This run uses the ASAP7 PDK with modified .lib files. The gates' delay, capacitance and power values were changed, so the results differ from those of the original ASAP7. The other PDK files (.lef, .gds, wire RC) are unchanged.

File: src/rtl/keypad_scan_ctrl.sv
// keypad_scan_ctrl
//   Scans a 5x4 calculator keypad. A one-hot row drive walks the five rows;
//   the active-low column inputs are sampled once per row period. A single
//   clean column starts a debounce. A debounced press gives exactly one
//   o_key_valid strobe with o_key_code = row*4 + col. Release is debounced
//   before scanning resumes on the next row. There is no auto-repeat.
//
// Ports
//   i_clk        system clock, rising edge
//   i_rst_n      asynchronous active-low reset
//   i_scan_en    1 = scan, 0 = forced idle (row and code are held)
//   i_col_in     keypad columns, active-low
//   o_row_out    one-hot active-high row drive
//   o_key_valid  single-cycle debounced-press strobe
//   o_key_code   row*4+col of the last press, held until the next strobe
//   o_key_held   high from the strobe until the release is debounced
module keypad_scan_ctrl #(
  parameter int SCAN_DIV  = 50000,
  parameter int DB_CYCLES = 500000
) (
  input  logic       i_clk,
  input  logic       i_rst_n,
  input  logic       i_scan_en,
  input  logic [3:0] i_col_in,
  output logic [4:0] o_row_out,
  output logic       o_key_valid,
  output logic [4:0] o_key_code,
  output logic       o_key_held
);

  localparam int DIV_W = (SCAN_DIV > 2) ? $clog2(SCAN_DIV) : 1;
  localparam int CNT_W = (DB_CYCLES > 2) ? $clog2(DB_CYCLES) : 1;
  localparam logic [DIV_W-1:0] DIV_TC = DIV_W'(SCAN_DIV - 1);
  localparam logic [CNT_W-1:0] CNT_TC = CNT_W'(DB_CYCLES - 1);

  typedef enum logic [1:0] {
    ST_SCAN     = 2'd0,
    ST_DEBOUNCE = 2'd1,
    ST_PRESSED  = 2'd2,
    ST_RELEASE  = 2'd3
  } state_t;

  // {valid, column index}; ghost patterns and the idle pattern are not valid
  function automatic logic [2:0] col_decode(input logic [3:0] col);
    logic [2:0] res;
    case (col)
      4'b1110: res = {1'b1, 2'd0};
      4'b1101: res = {1'b1, 2'd1};
      4'b1011: res = {1'b1, 2'd2};
      4'b0111: res = {1'b1, 2'd3};
      default: res = 3'b000;
    endcase
    return res;
  endfunction

  // One-hot row drive to row index 0..4
  function automatic logic [2:0] row_index(input logic [4:0] oh);
    logic [2:0] idx;
    idx = 3'd0;
    for (int i = 0; i < 5; i++) begin
      if (oh[i]) idx = 3'(i);
    end
    return idx;
  endfunction

  state_t           r_state;
  state_t           w_next_state;
  logic [DIV_W-1:0] r_div, w_div_nxt;
  logic [CNT_W-1:0] r_cnt, w_cnt_nxt;
  logic [4:0]       r_row, w_row_nxt;
  logic [3:0]       r_pat, w_pat_nxt;
  logic [1:0]       r_col_idx, w_col_idx_nxt;
  logic             r_key_valid, w_valid_nxt;
  logic [4:0]       r_key_code, w_code_nxt;
  logic             r_key_held, w_held_nxt;

  logic [2:0] w_col_dec;
  logic       w_col_ok;
  logic       w_col_idle;
  logic       w_col_match;
  logic       w_div_tc;
  logic       w_cnt_tc;
  logic [4:0] w_row_rot;

  assign w_col_dec   = col_decode(i_col_in);
  assign w_col_ok    = w_col_dec[2];
  assign w_col_idle  = (i_col_in == 4'b1111);
  assign w_col_match = (i_col_in == r_pat);
  assign w_div_tc    = (r_div == DIV_TC);
  assign w_cnt_tc    = (r_cnt == CNT_TC);
  assign w_row_rot   = {r_row[3:0], r_row[4]};

  // State and datapath registers
  always_ff @(posedge i_clk or negedge i_rst_n) begin
    if (!i_rst_n) begin
      r_state     <= ST_SCAN;
      r_div       <= '0;
      r_cnt       <= '0;
      r_row       <= 5'b00001;
      r_pat       <= 4'b1111;
      r_col_idx   <= 2'd0;
      r_key_valid <= 1'b0;
      r_key_code  <= 5'd0;
      r_key_held  <= 1'b0;
    end else begin
      r_state     <= w_next_state;
      r_div       <= w_div_nxt;
      r_cnt       <= w_cnt_nxt;
      r_row       <= w_row_nxt;
      r_pat       <= w_pat_nxt;
      r_col_idx   <= w_col_idx_nxt;
      r_key_valid <= w_valid_nxt;
      r_key_code  <= w_code_nxt;
      r_key_held  <= w_held_nxt;
    end
  end

  // Next-state decode; scan disable overrides every transition
  always_comb begin
    w_next_state = r_state;
    if (!i_scan_en) begin
      w_next_state = ST_SCAN;
    end else begin
      case (r_state)
        ST_SCAN: begin
          if (w_div_tc && w_col_ok) w_next_state = ST_DEBOUNCE;
          else                      w_next_state = ST_SCAN;
        end
        ST_DEBOUNCE: begin
          if (!w_col_match)  w_next_state = ST_SCAN;
          else if (w_cnt_tc) w_next_state = ST_PRESSED;
          else               w_next_state = ST_DEBOUNCE;
        end
        ST_PRESSED: w_next_state = ST_RELEASE;
        ST_RELEASE: begin
          if (w_col_idle && w_cnt_tc) w_next_state = ST_SCAN;
          else                        w_next_state = ST_RELEASE;
        end
        default: w_next_state = ST_SCAN;
      endcase
    end
  end

  // Datapath and registered-output next values
  always_comb begin
    w_div_nxt     = r_div;
    w_cnt_nxt     = r_cnt;
    w_row_nxt     = r_row;
    w_pat_nxt     = r_pat;
    w_col_idx_nxt = r_col_idx;
    w_valid_nxt   = 1'b0;
    w_code_nxt    = r_key_code;
    w_held_nxt    = r_key_held;
    if (!i_scan_en) begin
      // Row and code hold so scanning resumes where it stopped
      w_div_nxt  = '0;
      w_cnt_nxt  = '0;
      w_held_nxt = 1'b0;
    end else begin
      case (r_state)
        ST_SCAN: begin
          if (w_div_tc) begin
            w_div_nxt = '0;
            if (w_col_ok) begin
              // Freeze the row and remember the exact pattern to debounce against
              w_pat_nxt     = i_col_in;
              w_col_idx_nxt = w_col_dec[1:0];
              w_cnt_nxt     = '0;
            end else begin
              w_row_nxt = w_row_rot;
            end
          end else begin
            w_div_nxt = r_div + DIV_W'(1);
          end
        end
        ST_DEBOUNCE: begin
          if (!w_col_match) begin
            w_cnt_nxt = '0;
            w_div_nxt = '0;
          end else if (w_cnt_tc) begin
            w_cnt_nxt = '0;
          end else begin
            w_cnt_nxt = r_cnt + CNT_W'(1);
          end
        end
        ST_PRESSED: begin
          w_valid_nxt = 1'b1;
          w_code_nxt  = {row_index(r_row), r_col_idx};
          w_held_nxt  = 1'b1;
          w_cnt_nxt   = '0;
        end
        ST_RELEASE: begin
          if (!w_col_idle) begin
            w_cnt_nxt = '0;
          end else if (w_cnt_tc) begin
            w_cnt_nxt  = '0;
            w_held_nxt = 1'b0;
            w_row_nxt  = w_row_rot;
            w_div_nxt  = '0;
          end else begin
            w_cnt_nxt = r_cnt + CNT_W'(1);
          end
        end
        default: begin
          w_div_nxt = '0;
          w_cnt_nxt = '0;
        end
      endcase
    end
  end

  assign o_row_out   = r_row;
  assign o_key_valid = r_key_valid;
  assign o_key_code  = r_key_code;
  assign o_key_held  = r_key_held;

endmodule

File: config.mk
export PLATFORM = asap7
export DESIGN_NAME = keypad_scan_ctrl
export DESIGN_NICKNAME = d
export VERILOG_FILES = /design/src/rtl/keypad_scan_ctrl.sv
export SDC_FILE = /design/constraint.sdc
export NUM_CORES = 1
export LEC_CHECK = 0
export BUFFER_PORTS_ARGS = -buffer_cell BUFx2_ASAP7_75t_R
export CAP_MARGIN = 20
export CORE_MARGIN = 1
export CORE_UTILIZATION = 50
export CORNER = TC
export DETAILED_ROUTE_END_ITERATION = 8
export PLACE_DENSITY = 0.69
export SKIP_CTS_REPAIR_TIMING = 1
export SYNTH_ARGS = -nofsm -noshare
export SYNTH_HDL_FRONTEND = slang
export SYNTH_SLANG_ARGS = --single-unit
export TC_NLDM_LIB_FILES = /design/modified/asap7sc7p5t_AO_RVT_TT_nldm_211120.lib /design/modified/asap7sc7p5t_INVBUF_RVT_TT_nldm_220122.lib /design/modified/asap7sc7p5t_OA_RVT_TT_nldm_211120.lib /design/modified/asap7sc7p5t_SIMPLE_RVT_TT_nldm_211120.lib /design/modified/asap7sc7p5t_SEQ_RVT_TT_nldm_220123.lib
File: constraint.sdc
# times in ps, capacitances in fF
create_clock -name i_clk -period 1790 [get_ports i_clk]
set_input_delay 537 -clock i_clk [delete_from_list [all_inputs] [get_ports i_clk]]
set_output_delay 537 -clock i_clk [all_outputs]
set_load 0.5 [all_outputs]
File: asap7_excerpts/config.mk
# Some lines of asap7/config.mk
# The design's config.mk overrides what is set with ?=.
export DONT_USE_CELLS          = *x1p*_ASAP7* *xp*_ASAP7*
export DONT_USE_CELLS          += SDF* ICG*
export IO_PLACER_H             ?= M4
export IO_PLACER_V             ?= M5
export MIN_ROUTING_LAYER       ?= M2
export MIN_CLK_ROUTING_LAYER   ?= M4
export MAX_ROUTING_LAYER       ?= M7
File: asap7_excerpts/tech.lef
# Some lines of asap7/lef/asap7_tech_1x_201209.lef
LAYER M1
  TYPE ROUTING ;
  DIRECTION VERTICAL ;
  PITCH 0.036 ;
  WIDTH 0.018 ;
END M1
LAYER M2
  TYPE ROUTING ;
  DIRECTION HORIZONTAL ;
  WIDTH 0.018 ;
  PITCH 0.045 0.036 ;
END M2
LAYER M3
  TYPE ROUTING ;
  DIRECTION VERTICAL ;
  PITCH 0.036 ;
  WIDTH 0.018 ;
END M3
LAYER M4
  TYPE ROUTING ;
  DIRECTION HORIZONTAL ;
  PITCH 0.048 ;
  WIDTH 0.024 ;
END M4
LAYER M5
  TYPE ROUTING ;
  DIRECTION VERTICAL ;
  PITCH 0.048 ;
  WIDTH 0.024 ;
END M5
LAYER M6
  TYPE ROUTING ;
  DIRECTION HORIZONTAL ;
  PITCH 0.064 ;
  WIDTH 0.032 ;
END M6
LAYER M7
  TYPE ROUTING ;
  DIRECTION VERTICAL ;
  PITCH 0.064 ;
  WIDTH 0.032 ;
  TYPE ROUTING ;
  DIRECTION VERTICAL ;
END M7
# Some lines of asap7/lef/asap7sc7p5t_28_R_1x_220121a.lef
SITE asap7sc7p5t
  CLASS CORE ;
  SIZE 0.054 BY 0.270 ;
END asap7sc7p5t
File: asap7_excerpts/setRC.tcl
# Some lines of asap7/setRC.tcl
# kohm/um and fF/um, for estimates until the routed wires are extracted.
set_layer_rc -layer M2 -resistance 4.62311E-02 -capacitance 1.84542E-01
set_layer_rc -layer M3 -resistance 3.63251E-02 -capacitance 1.53955E-01
set_layer_rc -layer M4 -resistance 2.03083E-02 -capacitance 1.89434E-01
set_layer_rc -layer M5 -resistance 1.93005E-02 -capacitance 1.71593E-01
set_layer_rc -layer M6 -resistance 1.18619E-02 -capacitance 1.76146E-01
set_layer_rc -layer M7 -resistance 1.25311E-02 -capacitance 1.47030E-01
set_wire_rc -signal -resistance 3.23151E-02 -capacitance 1.73323E-01
set_wire_rc -clock -resistance 5.13971E-02 -capacitance 1.44549E-01
File: asap7_excerpts/modified/cells.lib
/* modified .lib: these are not the original PDK's values */
/* An excerpt, not the whole library; the values are the modified ones that the flow read. It holds,
   for a selection of cell families, the type with the most instances after synthesis of run 1. It
   also covers part of the worst setup path after layout of run 1. Some of that path's arcs have
   their delay table, with only the index points near the path's slews and loads. Of an arc's
   conditions, only those that set its delay on the path are kept. Further tables are examples, with
   their first few index points only. Units and nominal conditions, the same in each file, are given
   once. Everything else is left out. */
/* /design/modified/asap7sc7p5t_AO_RVT_TT_nldm_211120.lib (modified) */
library (asap7sc7p5t_AO_RVT_TT_nldm_211120) {
  delay_model : table_lookup;
  capacitive_load_unit (1,ff);
  leakage_power_unit : "1pW";
  time_unit : "1ps";
  voltage_unit : "1V";
  nom_voltage : 0.7;
  lu_table_template (delay_template_7x7_x1) {
    variable_1 : input_net_transition;
    variable_2 : total_output_net_capacitance;
  }
  cell (AO21x1_ASAP7_75t_R) {
    area : 0.08748;
    leakage_power () {
      value : 116.48;
    }
    pin (Y) {
      direction : output;
      function : "(A1 * A2) + (B)";
      timing () {
        related_pin : "A1";
        timing_sense : positive_unate;
        timing_type : combinational;
        cell_rise (delay_template_7x7_x1) {
          index_1 ("5, 10, 20");
          index_2 ("0.72, 1.44, 2.88");
          values ( \
            "32.479, 38.8538, 50.4375", \
            "34.6371, 41.0088, 52.5819", \
            "38.6014, 44.9798, 56.5764" \
          );
        }
      }
    }
    pin (A1) {
      direction : input;
      capacitance : 0.550465;
    }
    pin (A2) {
      direction : input;
      capacitance : 0.56432;
    }
    pin (B) {
      direction : input;
      capacitance : 0.56503;
    }
  }
}
/* /design/modified/asap7sc7p5t_INVBUF_RVT_TT_nldm_220122.lib (modified) */
library (asap7sc7p5t_INVBUF_RVT_TT_nldm_211120) {
  lu_table_template (delay_template_7x7_x1) {
    variable_1 : input_net_transition;
    variable_2 : total_output_net_capacitance;
  }
  power_lut_template (power_template_7x7_x1) {
    variable_1 : input_transition_time;
    variable_2 : total_output_net_capacitance;
  }
  cell (BUFx2_ASAP7_75t_R) {
    area : 0.0729;
    leakage_power () {
      value : 137.79;
    }
    pin (Y) {
      direction : output;
      function : "A";
      timing () {
        related_pin : "A";
        timing_sense : positive_unate;
        timing_type : combinational;
        cell_rise (delay_template_7x7_x1) {
          index_1 ("5, 10");
          index_2 ("5.76, 11.52");
          values ( \
            "37.1581, 53.3651", \
            "39.7333, 55.8438" \
          );
        }
      }
      internal_power () {
        related_pin : "A";
        rise_power (power_template_7x7_x1) {
          index_1 ("5, 10, 20");
          index_2 ("1.44, 2.88");
          values ( \
            "0.139034, 0.145683", \
            "0.136118, 0.142215", \
            "0.130049, 0.133941" \
          );
        }
      }
    }
    pin (A) {
      direction : input;
      capacitance : 0.406052;
    }
  }
  cell (INVx1_ASAP7_75t_R) {
    area : 0.04374;
    leakage_power () {
      value : 57.8094;
    }
    pin (Y) {
      direction : output;
      function : "!A";
      timing () {
        related_pin : "A";
        timing_sense : negative_unate;
        timing_type : combinational;
        cell_rise (delay_template_7x7_x1) {
          index_1 ("5, 10, 20");
          index_2 ("0.72, 1.44, 2.88");
          values ( \
            "10.9133, 15.5492, 24.6093", \
            "13.745, 18.3531, 27.3544", \
            "18.3173, 24.1244, 33.4401" \
          );
        }
      }
    }
    pin (A) {
      direction : input;
      capacitance : 0.669522;
    }
  }
}
/* /design/modified/asap7sc7p5t_OA_RVT_TT_nldm_211120.lib (modified) */
library (asap7sc7p5t_OA_RVT_TT_nldm_211120) {
  lu_table_template (delay_template_7x7_x1) {
    variable_1 : input_net_transition;
    variable_2 : total_output_net_capacitance;
  }
  power_lut_template (power_template_7x7_x1) {
    variable_1 : input_transition_time;
    variable_2 : total_output_net_capacitance;
  }
  cell (OA21x2_ASAP7_75t_R) {
    area : 0.10206;
    pin (Y) {
      direction : output;
      function : "(A1 * B) + (A2 * B)";
      timing () {
        related_pin : "A2";
        timing_sense : positive_unate;
        timing_type : combinational;
        cell_fall (delay_template_7x7_x1) {
          index_1 ("160, 320");
          index_2 ("1.44, 2.88, 5.76");
          values ( \
            "102.373, 109.763, 121.461", \
            "132.951, 141.277, 153.943" \
          );
        }
      }
    }
    pin (A1) {
      direction : input;
      capacitance : 0.504762;
    }
    pin (A2) {
      direction : input;
      capacitance : 0.532251;
    }
    pin (B) {
      direction : input;
      capacitance : 0.521115;
    }
  }
  cell (OA31x2_ASAP7_75t_R) {
    area : 0.2187;
    pin (Y) {
      direction : output;
      function : "(A1 * B1) + (A2 * B1) + (A3 * B1)";
      timing () {
        related_pin : "A3";
        timing_sense : positive_unate;
        timing_type : combinational;
        cell_fall (delay_template_7x7_x1) {
          index_1 ("10, 20, 40, 80");
          index_2 ("5.76, 11.52");
          values ( \
            "63.7814, 82.6588", \
            "69.0495, 87.9393", \
            "78.9053, 97.8894", \
            "92.1304, 111.667" \
          );
        }
      }
    }
    pin (A1) {
      direction : input;
      capacitance : 0.802398;
    }
    pin (A2) {
      direction : input;
      capacitance : 0.806548;
    }
    pin (A3) {
      direction : input;
      capacitance : 0.967912;
    }
    pin (B1) {
      direction : input;
      capacitance : 0.456638;
    }
  }
  cell (OAI21x1_ASAP7_75t_R) {
    area : 0.11664;
    leakage_power () {
      value : 112.068;
    }
    pin (Y) {
      direction : output;
      function : "(!A1 * !A2) + (!B)";
      internal_power () {
        related_pin : "B";
        when : "(!A1 * A2)";
        rise_power (power_template_7x7_x1) {
          index_1 ("5, 10");
          index_2 ("0.72, 1.44, 2.88");
          values ( \
            "0.272013, 0.274934, 0.279629", \
            "0.26409, 0.269381, 0.271304" \
          );
        }
      }
    }
    pin (A1) {
      direction : input;
      capacitance : 1.01228;
    }
    pin (A2) {
      direction : input;
      capacitance : 0.866772;
    }
    pin (B) {
      direction : input;
      capacitance : 1.13813;
    }
  }
  cell (OAI22x1_ASAP7_75t_R) {
    area : 0.1458;
    pin (Y) {
      direction : output;
      function : "(!A1 * !A2) + (!B1 * !B2)";
      timing () {
        related_pin : "B1";
        timing_sense : negative_unate;
        timing_type : combinational;
        when : "(A1 * A2 * !B2)";
        cell_rise (delay_template_7x7_x1) {
          index_1 ("20, 40");
          index_2 ("0.72, 1.44");
          values ( \
            "29.8932, 35.3082", \
            "37.3347, 43.7396" \
          );
        }
      }
    }
    pin (A1) {
      direction : input;
      capacitance : 0.973946;
    }
    pin (A2) {
      direction : input;
      capacitance : 1.09946;
    }
    pin (B1) {
      direction : input;
      capacitance : 0.890661;
    }
    pin (B2) {
      direction : input;
      capacitance : 1.02083;
    }
  }
}
/* /design/modified/asap7sc7p5t_SIMPLE_RVT_TT_nldm_211120.lib (modified) */
library (asap7sc7p5t_SIMPLE_RVT_TT_nldm_211120) {
  lu_table_template (delay_template_7x7_x1) {
    variable_1 : input_net_transition;
    variable_2 : total_output_net_capacitance;
  }
  cell (AND3x1_ASAP7_75t_R) {
    area : 0.08748;
    leakage_power () {
      value : 52.3952;
    }
    pin (Y) {
      direction : output;
      function : "(A * B * C)";
      timing () {
        related_pin : "A";
        timing_sense : positive_unate;
        timing_type : combinational;
        cell_rise (delay_template_7x7_x1) {
          index_1 ("5, 10");
          index_2 ("0.72, 1.44, 2.88");
          values ( \
            "31.7596, 37.2441, 46.6236", \
            "33.6386, 39.1916, 48.4633" \
          );
        }
      }
    }
    pin (A) {
      direction : input;
      capacitance : 0.542575;
    }
    pin (B) {
      direction : input;
      capacitance : 0.508774;
    }
    pin (C) {
      direction : input;
      capacitance : 0.508107;
    }
  }
  cell (NAND2x1_ASAP7_75t_R) {
    area : 0.08748;
    leakage_power () {
      value : 102.184;
    }
    pin (Y) {
      direction : output;
      function : "(!A) + (!B)";
      timing () {
        related_pin : "B";
        timing_sense : negative_unate;
        timing_type : combinational;
        cell_fall (delay_template_7x7_x1) {
          index_1 ("40, 80");
          index_2 ("0.72, 1.44, 2.88");
          values ( \
            "18.3233, 23.9969, 32.8973", \
            "22.6932, 30.3708, 42.629" \
          );
        }
      }
    }
    pin (A) {
      direction : input;
      capacitance : 0.881263;
    }
    pin (B) {
      direction : input;
      capacitance : 0.881395;
    }
  }
  cell (NOR2x1_ASAP7_75t_R) {
    area : 0.08748;
    leakage_power () {
      value : 45.9552;
    }
    pin (Y) {
      direction : output;
      function : "(!A * !B)";
      timing () {
        related_pin : "A";
        timing_sense : negative_unate;
        timing_type : combinational;
        cell_rise (delay_template_7x7_x1) {
          index_1 ("5, 10");
          index_2 ("0.72, 1.44");
          values ( \
            "11.8701, 15.4584", \
            "13.7931, 17.4097" \
          );
        }
      }
    }
    pin (A) {
      direction : input;
      capacitance : 0.781061;
    }
    pin (B) {
      direction : input;
      capacitance : 0.7934;
    }
  }
  cell (OR3x1_ASAP7_75t_R) {
    area : 0.08748;
    leakage_power () {
      value : 51.369;
    }
    pin (Y) {
      direction : output;
      function : "(A) + (B) + (C)";
    }
    pin (A) {
      direction : input;
      capacitance : 0.437717;
    }
    pin (B) {
      direction : input;
      capacitance : 0.409266;
    }
    pin (C) {
      direction : input;
      capacitance : 0.409478;
    }
  }
  cell (OR4x1_ASAP7_75t_R) {
    area : 0.10206;
    pin (Y) {
      direction : output;
      function : "(A) + (B) + (C) + (D)";
      timing () {
        related_pin : "B";
        timing_sense : positive_unate;
        timing_type : combinational;
        cell_fall (delay_template_7x7_x1) {
          index_1 ("40, 80");
          index_2 ("2.88, 5.76, 11.52");
          values ( \
            "102.031, 123.325, 161.277", \
            "116.745, 138.635, 176.982" \
          );
        }
      }
      timing () {
        related_pin : "D";
        timing_sense : positive_unate;
        timing_type : combinational;
        cell_fall (delay_template_7x7_x1) {
          index_1 ("10, 20, 40");
          index_2 ("0.72, 1.44");
          values ( \
            "72.7313, 80.5636", \
            "76.3296, 84.2022", \
            "82.9151, 90.7648" \
          );
        }
      }
    }
    pin (A) {
      direction : input;
      capacitance : 0.441169;
    }
    pin (B) {
      direction : input;
      capacitance : 0.408373;
    }
    pin (C) {
      direction : input;
      capacitance : 0.405355;
    }
    pin (D) {
      direction : input;
      capacitance : 0.419752;
    }
  }
  cell (TIEHIx1_ASAP7_75t_R) {
    area : 0.04374;
    leakage_power () {
      value : 0.876833;
    }
    pin (H) {
      direction : output;
      function : "1";
    }
  }
  cell (XNOR2x2_ASAP7_75t_R) {
    area : 0.16038;
    leakage_power () {
      value : 205.787;
    }
    pin (Y) {
      direction : output;
      function : "(A * B) + (!A * !B)";
      timing () {
        related_pin : "A";
        timing_sense : positive_unate;
        timing_type : combinational;
        when : "B";
        cell_rise (delay_template_7x7_x1) {
          index_1 ("5, 10");
          index_2 ("1.44, 2.88");
          values ( \
            "26.8129, 31.338", \
            "28.2266, 32.7511" \
          );
        }
      }
    }
    pin (A) {
      direction : input;
      capacitance : 0.933749;
    }
    pin (B) {
      direction : input;
      capacitance : 0.902734;
    }
  }
}
/* /design/modified/asap7sc7p5t_SEQ_RVT_TT_nldm_220123.lib (modified) */
library (asap7sc7p5t_SEQ_RVT_TT_nldm_220123) {
  lu_table_template (delay_template_7x7) {
    variable_1 : input_net_transition;
    variable_2 : total_output_net_capacitance;
  }
  power_lut_template (passive_power_template_7x1) {
    variable_1 : input_transition_time;
  }
  cell (DFFASRHQNx1_ASAP7_75t_R) {
    area : 0.37908;
    leakage_power () {
      value : 253.928;
    }
    pin (QN) {
      direction : output;
      function : "IQN";
      timing () {
        related_pin : "CLK";
        timing_sense : non_unate;
        timing_type : rising_edge;
        cell_rise (delay_template_7x7) {
          index_1 ("5, 10, 20");
          index_2 ("0.72, 1.44, 2.88");
          values ( \
            "101.033, 111.251, 128.053", \
            "104.431, 114.645, 131.459", \
            "111.041, 121.29, 138.085" \
          );
        }
      }
    }
    pin (CLK) {
      direction : input;
      capacitance : 0.393464;
      internal_power () {
        when : "(!D * !RESETN * !SETN * !QN)";
        rise_power (passive_power_template_7x1) {
          index_1 ("5, 10, 20");
          values ( \
            "0.259004, 0.256185, 0.251451" \
          );
        }
      }
    }
    pin (D) {
      direction : input;
      capacitance : 0.477427;
    }
    pin (RESETN) {
      direction : input;
      capacitance : 0.628821;
    }
    pin (SETN) {
      direction : input;
      capacitance : 0.917532;
    }
    ff (IQN,IQNN) {
      clear : "!SETN";
      clocked_on : "CLK";
      next_state : "!D";
      preset : "!RESETN";
    }
  }
}
(results with the modified .lib)
## Cells and area after synthesis of run 1, for the excerpt's cell types

Instances and area:

| cell | count | area (um2) |
|---|---|---|
| DFFASRHQNx1 | 55 | 20.849 |
| INVx1 | 44 | 1.925 |
| BUFx2 | 28 | 2.041 |
| OAI21x1 | 25 | 2.916 |
| OR3x1 | 23 | 2.012 |
| OA21x2 | 22 | 2.245 |
| AO21x1 | 20 | 1.750 |
| NAND2x1 | 18 | 1.575 |
| NOR2x1 | 15 | 1.312 |
| AND3x1 | 14 | 1.225 |
| OR4x1 | 9 | 0.919 |
| OA31x2 | 2 | 0.437 |
| XNOR2x2 | 2 | 0.321 |
| OAI22x1 | 1 | 0.146 |
| TIEHIx1 | 1 | 0.044 |
| other types (16) | 73 | 8.952 |
| all cells | 352 | 48.668 |

## Worst setup path after layout of run 1, arc by arc

Extracted parasitics: loads include the wires, and delays are computed at the effective capacitance, not at the whole load.

- Path type: input -> register
- Arrival at the input port: 537.0 ps

Arc by arc:

| cell | arc | transitions | input wire delay (ps) | input slew (ps) | fanout | load (fF) | cell delay (ps) | output arrival (ps) |
|---|---|---|---|---|---|---|---|---|
| BUFx2 | A->Y | rise->rise | 0.0 | 0.1 | 8 | 6.14 | 35.5 | 572.5 |
| NAND2x1 | B->Y | rise->fall | 0.5 | 44.2 | 2 | 1.35 | 23.9 | 597.0 |
| OR4x1 | D->Y | fall->fall | 0.1 | 27.9 | 1 | 1.14 | 83.5 | 680.5 |
| OA31x2 | A3->Y | fall->fall | 0.1 | 35.9 | 10 | 6.42 | 78.6 | 759.2 |
| OR4x1 | B->Y | fall->fall | 0.8 | 59.9 | 13 | 11.43 | 167.5 | 927.5 |
| OA21x2 | A2->Y | fall->fall | 1.3 | 172.0 | 1 | 0.92 | 102.0 | 1030.8 |
| OAI22x1 | B1->Y | fall->rise | 0.0 | 27.7 | 1 | 0.64 | 32.1 | 1063.0 |

- Data arrival time: 1063.0 ps
- Required time: 1828.5 ps
- Path slack: 765.5 ps

(results with the modified .lib)
==> run metrics, run 1 <==
r2r worst-path depth 6; DR top layer M5; Post-Synthesis Cells roughly 350; largest net degree at the start of global routing 56; critical path's most frequent cell OR4x1; CP required ~1800 ps; maximum vdd drop around 0.35 mV; antenna cells 0; initial core utilization 0.5095; routed length on M4 52 um; final core occ 0.5534; CP max stage delay 168 ps; status completed; io pins 19; top-count cell post-synth DFFASRHQNx1; Setup Skew approximately 9.8 ps; max_slew headroom 0.3029; R2R Path End r_div[2]$_DFFE_PN0P_; cell taking the most area after synthesis DFFASRHQNx1; CTS root buf BUFx2; flop2flop setup slack roughly 950 ps; die width 11.87 um; synthesized area around 49 um2; grt total ovfl 0; Reg-to-Reg Start r_cnt[0]$_DFFE_PN0P_; compound-cell area share of the yosys netlist 0.2439; post-route setup TNS 0 ps; Worst-path clk slew approximately 63 ps; Peak Freq between 900 and 1000 MHz; ANT nets after route 0; routed length on M2 between 300 and 400 um; FF+latch count, synth 55; CTS Buffer Depth 2; Iteration-0 DRC Markers 88; CP top delay family simple AND/OR/NAND/NOR gates; critical path class in2reg; post-synthesis cell type count 31; clock latency on the worst-skew pair approximately 80 ps; worst path arrival time around 1100 ps; Slew Limit Fails 0; top cells by count, synth DFFASRHQNx1 (55), INVx1 (44), BUFx2 (28), OAI21x1 (25), OR3x1 (23); Reg area around 21 um2; TritonCTS clock tree done; Synth-to-Final Area Change 8.628%; worst path bufs/invs 1; Core Footprint ~96 um2; cell count along the critical path 7; critical path fanouts, max 13; CTS buffer count 5; synth warn 1; die area ~140 um2; dpl hpwl around 560 um; worst min-delay path class reg2reg; Synth top area share 0.4284; drt drc 0; first-pass GRT wire length between 1 and 1.5 mm; DR pass1 iterations 4; # nets final approximately 410; final worst path period share 0.5724; Lkg Pwr about 31 nW; fraction of layout cells with a size suffix above 1 0.2369; post-synthesis simple-gate area fraction 0.2226; Max-Cap Viols 0; mean routed wirelength per cell roughly 1.6 um; Post-Route WL just under 800 um; M3 wire length 386 um; clk sinks 55; Setup crit end kind flip-flop; CP startpoint i_col_in[0]; Pwr Total 44.06 uW; synth top area cells DFFASRHQNx1 (43%), OAI21x1 (6.0%), OA21x2 (4.6%), BUFx2 (4.2%), OR3x1 (4.1%); chip height approximately 12 um; I/O Buffers 18; Worst Setup EP r_div[2]$_DFFE_PN0P_; mean post-synth cell area about 0.14 um2; Hold Vio Cnt, Final 0; RePlAce Congestion approximately 0.55; CP Cell Sequence BUFx2, NAND2x1, OR4x1, OA31x2, OR4x1, OA21x2, OAI22x1; area of the multi-input gates 23.34 um2; Final Setup Violations 0; Adder-Cell Fraction of Synth Area 0; hold depth 1; Main synth FF type DFFASRHQNx1; Rows 36; vias per cell 6.729; post-synthesis xor/xnor area fraction 0.01318; vias post-DR 3183; PD cells 833.4 nW/um2; Seq/Total Area, Yosys 0.4284; H-tree depth 2; minimum clock period approximately 1000 ps; measured slew at the worst slew-check pin between 200 and 250 ps; Post-DP Area 52.11 um2; final non-filler cell area roughly 53 um2; Slowest cell on crit path OR4x1; unrepaired setup endpoints after global routing no; fill count between 500 and 600; vias in the first global route 2871; gr usage total 0.07043; post-synthesis async set-or-reset flop share 1.000; main combinational cell family by area after synthesis compound AO/OA/AOI/OAI gates; type of origin of the critical path primary input
power by group:
group          leakage, nW  internal, mW  switching, mW
registers             7.39        0.0221       0.000947
clock network        0.948       0.00553         0.0101
logic                 23.1       0.00176        0.00367
total                 31.4        0.0293         0.0147
cell families after synthesis:
group,count (synthesis)
compound gates,100
xor+xnor,4
buf+inv,76
flops,55
other cells,1
simple gates,116
layer usage:
layer / up-vias / track usage
M5: 0 / 0.01536
M6: 0 / 0
M2: 1808 / 0.1721
M7: - / 0
M1: 1241 / -
M3: 121 / 0.1410
M4: 13 / 0.01628
worst register-to-register path, delay by kind of cell, from the launching register on:
kind / cells / stage delay (ps)
compound gates: 3 / 214
flops: 1 / 170
simple gates: 3 / 415
stage by stage:
step	cells	worst slack [ps]	hold WS (ps)
CTS	473	769.7	118.6
detailed placement	466	659.6	121.5
floorplan	406	742.7	115.9
global route	473	756.2	120.5
finish	473	765.5	118.2
global placement	466	663.6	121.1
layout by cell type (no fill, tap or decap), drive strengths merged, types with 6 or more instances in the layout:
cell type,instances
OR3,23
AO31,7
AND4,6
OAI21,25
DFFASRHQN,55
OR2,14
OA21,22
NOR2,16
NAND2,18
BUF,26
AOI21,9
INV,45
AO21,21
AND3,14
TIEHI,55
OA211,11
OR4,9
registers in the layout, summed over array words and instances (netlist names):
register and flops:
o_key_code 5, o_key_held 1, o_key_valid 1, o_row_out 5, r_cnt 19, r_col_idx 2, r_div 16, r_pat 4
r_state 2
final cells by class:
type	instances	area share
Tap cell	72	0.03971
Timing Repair Buffer	20	0.02813
Tie cell	55	0.04550
Multi-Input combinational cell	220	0.4415
Clock inverter	1	0.001379
Sequential cell	55	0.3944
Inverter	44	0.03640
Clock buffer	6	0.01296
worst min-delay path by stage:
stage | start | end | slack (ps)
finish | o_row_out[3]$_DFFE_PN0P_ | o_row_out[4]$_DFFE_PN0P_ | 118
global route | r_pat[2]$_DFFE_PN1P_ | r_pat[2]$_DFFE_PN1P_ | 120
detailed placement | r_pat[2]$_DFFE_PN1P_ | r_pat[2]$_DFFE_PN1P_ | 121
floorplan | r_pat[2]$_DFFE_PN1P_ | r_pat[2]$_DFFE_PN1P_ | 116
global placement | o_row_out[3]$_DFFE_PN0P_ | o_row_out[4]$_DFFE_PN0P_ | 121
CTS | r_pat[2]$_DFFE_PN1P_ | r_pat[2]$_DFFE_PN1P_ | 119
(Power assumes the default switching activity.)
==> run 2: changes to the inputs <==
Clock period 1790 ps to 1060 ps, I/O delays scaled along.
(results with the modified .lib)
==> run 2 against run 1 <==
Effect of this change:
- clock-buffer cell count stayed put
- hold slack worse by 1.2 ps
- non-clock buffer count unchanged
- largest cell class unchanged
- critical path depth shrank 1
- highest routed layer unchanged
==> run metrics, run 2 (synthesis gave the netlist of run 1 again) <==
CP required about 1100 ps; vias post-DR between 3000 and 4000; worst path bufs/invs 0; initial core utilization 0.5095; hold depth 1; Slew Limit Fails 0; Peak Freq ~1200 MHz; DR pass1 iterations 4; Final Setup Violations 0; clk sinks 55; CTS root buf BUFx2; r2r worst-path depth 6; R2R Path End r_div[2]$_DFFE_PN0P_; dpl hpwl between 500 and 600 um; die width 11.87 um; fill count just over 500; biggest regs r_cnt: 19 flops, r_div: 16 flops; gr usage total 0.07156; CP max stage delay between 150 and 200 ps; die area 140.8 um2; WHS Endpoint o_row_out[4]$_DFFE_PN0P_; Core Footprint 95.53 um2; ANT nets after route 0; antenna cells 0; Worst-path clk slew around 61 ps; mean routed wirelength per cell ~1.7 um; largest net degree at the start of global routing 37; clock latency on the worst-skew pair between 80 and 90 ps; critical path class reg2reg; PD cells 1414 nW/um2; # nets final approximately 410; fraction of layout cells with a size suffix above 1 0.2369; Rows 36; CP Cell Sequence OR5x1, OR4x1, OA31x2, OR4x1, OA21x2, OAI22x1; measured slew at the worst slew-check pin between 200 and 250 ps; chip height roughly 12 um; RePlAce Congestion 0.5523; CP top delay family simple AND/OR/NAND/NOR gates; max_slew headroom 0.3023; most frequent cells in the layout DFFASRHQNx1 (55), TIEHIx1 (55), INVx1 (44); Final Non-Filler Cells between 400 and 500; worst min-delay path class reg2reg; Largest register FFs 19; vias in the first global route 2997; flop2flop setup slack roughly 220 ps; Slowest cell on crit path DFFASRHQNx1; worst path arrival time between 800 and 900 ps; first-pass GRT wire length 1.331 mm; Hold Vio Cnt, Final 0; CTS Buffer Depth 2; type of origin of the critical path flip-flop; grt total ovfl 0; final worst path period share 0.7897; Max-Cap Viols 0; Iteration-0 DRC Markers 100; maximum vdd drop between 0.5 and 0.6 mV; I/O Buffers 18; Reg-to-Reg Start r_cnt[0]$_DFFE_PN0P_; Hold Crit Start o_row_out[3]$_DFFE_PN0P_; drt drc 0; post-route setup TNS 0 ps; Setup Skew 10.42 ps; post-placement cell count between 400 and 500; unrepaired setup endpoints after global routing no; Synth-to-Final Area Change 8.628%; critical path fanouts, max 13; Lkg Pwr between 30 and 40 nW; critical path's most frequent cell OR4x1; register with the most flip-flops r_cnt; H-tree depth 2; CTS buffer count 5; TritonCTS clock tree done; Post-Route WL slightly below 800 um; vias per cell 6.712; status completed; minimum clock period between 800 and 900 ps; io pins 19; Setup crit end kind flip-flop
[run 2: area by class of cell]
type                    instances  area, um2  area share
well taps                      72      2.100     0.03971
flip-flops and latches         55      20.85      0.3944
multi-input cells             220      23.34      0.4415
tie cells                      55      2.406     0.04550
clock buffers                   6     0.6853     0.01296
repair buffers                 20      1.487     0.02813
clock inverters                 1    0.07290    0.001379
inverters                      44      1.925     0.03640
[run 2: where the power goes]
part | internal (mW) | switching, mW
Sequential | 0.0372 | 0.00161
Combinational | 0.00297 | 0.00623
Clock | 0.00935 | 0.0173
[run 2: through the flow]
step	hold WS (ps)	cell area (um2)	utilization	setup WS [ps]	total power, mW
floorplan	115.9	51.03	-	231.7	0.04788
global placement	120.5	52.11	0.5455	154.3	0.04936
detailed placement	121.6	52.11	0.5455	149.6	0.04950
CTS	118.9	52.87	0.5534	221.5	0.07526
global route	123.9	52.87	0.5534	201.6	0.07748
finish	117.0	52.87	0.5534	222.9	0.07473
[run 2: routing by layer]
| layer | wire length, um | vias up | GRT usage |
|---|---|---|---|
| M3 | 391 | 108 | 0.1443 |
| M7 | 0 | - | 0 |
| M4 | 53 | 13 | 0.01599 |
| M5 | 15 | 0 | 0.01807 |
| M2 | 326 | 1813 | 0.1718 |
| M6 | 0 | 0 | 0 |
| M1 | - | 1241 | - |
[run 2: worst max path at each step]
stage | startpoint | to | slack [ps] | depth (start not counted)
2_1_floorplan | i_col_in[0] | r_div[12]$_DFFE_PN0P_ | 232 | 8
3_3_place_gp | i_col_in[0] | r_div[2]$_DFFE_PN0P_ | 154 | 7
3_5_place_dp | i_col_in[0] | r_div[2]$_DFFE_PN0P_ | 150 | 7
4_1_cts | r_cnt[0]$_DFFE_PN0P_ | r_div[2]$_DFFE_PN0P_ | 222 | 6
5_1_grt | r_cnt[0]$_DFFE_PN0P_ | r_div[2]$_DFFE_PN0P_ | 202 | 6
6_report | r_cnt[0]$_DFFE_PN0P_ | r_div[2]$_DFFE_PN0P_ | 223 | 6
==> run 3: changes to the inputs <==
Settings changed: ABC_AREA from default to 1, PLACE_DENSITY 0.69 to 0.71.
Clock period 1060 ps to 730 ps, I/O delays scaled along.
(results with the modified .lib)
==> run 3 against run 2 <==
Effect of this change:
- fmax increased by 38%
- largest cell class unchanged
- sequential share of layout area decreased by 8.5 points
- clock skew decreased by 5.4 ps
- clock-buffer cell count increased by 1
- wire length increased by 21%
- largest power group unchanged
- sequential power increased by 38%
==> run metrics, run 3 <==
FF+latch count, synth 55; vias per cell 5.870; synth warn 1; mean routed wirelength per cell about 1.5 um; PD cells 1582 nW/um2; Final Non-Filler Cells roughly 630; Hold Vio Cnt, Final 0; I/O Buffers 18; gr usage total 0.06964; Slew Limit Fails 0; max_slew headroom 0.3069; Max-Cap Viols 0; CTS Buffer Depth 2; clk sinks 55; grt total ovfl 0; register with the most flip-flops r_cnt; DR pass1 iterations 2; status completed; CTS buffer count 5; fraction of layout cells with a size suffix above 1 0.2037; initial core utilization 0.5177; RePlAce Congestion ~0.54; critical path fanouts, max 9; worst path arrival time between 600 and 700 ps; H-tree depth 2; ANT nets after route 0; Final Setup Violations 0; type of origin of the critical path flip-flop; CTS root buf BUFx4; unrepaired setup endpoints after global routing no; top cells by count, synth NOR2x1 (91), NAND2x1 (77), INVx1 (75), DFFASRHQNx1 (55), NOR3x1 (31); top-count cell post-synth NOR2x1; mean post-synth cell area 0.1292 um2; final non-filler cell area 67.43 um2; critical path class reg2reg; measured slew at the worst slew-check pin 221.8 ps; Peak Freq 1651 MHz; TritonCTS clock tree done; Synth top area share 0.3369; die width around 13 um; vias post-DR around 3700; Post-DP Area 66.62 um2; cell taking the most area after synthesis DFFASRHQNx1; chip height ~13 um; Largest register FFs 19; synthesized area between 60 and 70 um2; # nets final 551; worst hold slack 116.3 ps; Pwr Total 106.7 uW; Setup crit end kind flip-flop; final worst path period share 0.8295; antenna cells 0; io pins 19; die area 172.3 um2; Synth-to-Final Area Change 8.952%; area of the multi-input gates ~36 um2; biggest regs r_cnt: 19 flops, r_div: 16 flops; largest net degree at the start of global routing 30; most common cell after layout, fill and taps aside NOR2x1; Post-Route WL 953 um; CP required between 700 and 800 ps; Lkg Pwr about 40 nW; post-placement cell count 617; Rows 40; first-pass GRT wire length roughly 1.6 mm; most frequent cells in the layout NOR2x1 (91), NAND2x1 (77), INVx1 (75); post-synthesis async set-or-reset flop share 1.000; Reg area around 21 um2; drt drc 0; dpl hpwl about 740 um; Iteration-0 DRC Markers 72; Post-Synthesis Cells 479; worst min-delay path class reg2reg; maximum vdd drop between 1 and 1.5 mV; Core Footprint 119.6 um2; minimum clock period approximately 600 ps; post-route setup TNS 0 ps; Main synth FF type DFFASRHQNx1; synth top area cells DFFASRHQNx1 (34%), NOR2x1 (13%), NAND2x1 (11%), NOR3x1 (8.0%), XOR2x2 (7.8%); Worst-path clk slew approximately 37 ps; Setup Skew 4.969 ps; vias in the first global route approximately 3500; clock latency on the worst-skew pair about 83 ps; post-synthesis cell type count 28; Seq/Total Area, Yosys 0.3369; fill count ~660
## run 3: cell types whose count changed in the layout (fill, tap and decap cells not counted), moves of 16 or more
cell | previous run | this run
OR3x1 | 23 | 1
XOR2x2 | 2 | 30
NAND2x1 | 18 | 77
INVx1 | 44 | 75
AND2x2 | 5 | 21
NOR3x1 | 0 | 31
NOR2x1 | 15 | 91
OA21x2 | 22 | 2
## run 3: worst paths after layout
| path | start | to | slack, ps | cells past startpoint |
|---|---|---|---|---|
| worst max-delay path | r_div[7]$_DFFE_PN0P_ | r_div[11]$_DFFE_PN0P_ | 124 | 9 |
| worst min register to register | r_pat[1]$_DFFE_PN1P_ | r_pat[1]$_DFFE_PN1P_ | 116 | 1 |
| min in group asynchronous | i_rst_n | r_div[1]$_DFFE_PN0P_ | 119 | 1 |
| max in group asynchronous | i_rst_n | r_cnt[0]$_DFFE_PN0P_ | 455 | 2 |
| worst max register to register | r_div[7]$_DFFE_PN0P_ | r_div[11]$_DFFE_PN0P_ | 124 | 9 |
| worst min-delay path | r_pat[1]$_DFFE_PN1P_ | r_pat[1]$_DFFE_PN1P_ | 116 | 1 |
## run 3: cell type report
cell class,instances,area share
repair buffers,22,0.02551
well taps,80,0.03459
clock inverters,1,0.001081
inverters,80,0.05341
flip-flops and latches,55,0.3092
tie cells,55,0.03568
multi-input cells,325,0.5295
clock buffers,7,0.01103
## run 3: per-stage QoR
stage                     setup WS [ps]  utilization
after global placement            66.22       0.5572
final                             124.5       0.5640
after global routing              102.0       0.5640
after detailed placement          58.90       0.5572
after floorplan                   122.5            -
after CTS                         124.2       0.5640
## run 3: kinds of logic after synthesis
kind of cell	count (synthesis)	synth area share
AO/OA/AOI/OAI	26	0.04617
XOR/XNOR	33	0.08551
buffers and inverters	98	0.08551
flip-flops	55	0.3369
AND/OR/NAND/NOR	266	0.4452
other	1	0.0007067
## run 3: layer usage
layer	wire [um]	vias up	global-route usage
M6	0	0	0
M2	431	2019	0.1763
M1	-	1501	-
M5	12	0	0.01608
M3	451	141	0.1336
M7	0	-	0
M4	58	8	0.01446
## run 3: worst max-delay path, cell delays in order, from the launching register on
cell and delay (ps):
DFFASRHQNx1 165, INVx1 74, NOR3x1 45, NAND3x1 41, NOR2x1 33, NOR2x1 42, INVx3 46, NOR3x1 61
NAND2x1 35, NAND2x2 28
## run 3: where the power goes
part | internal [mW] | switching [mW] | leakage (nW)
Sequential | 0.0526 | 0.000844 | 7.33
Combinational | 0.00435 | 0.00932 | 32.9
Clock | 0.0144 | 0.0251 | 0.965
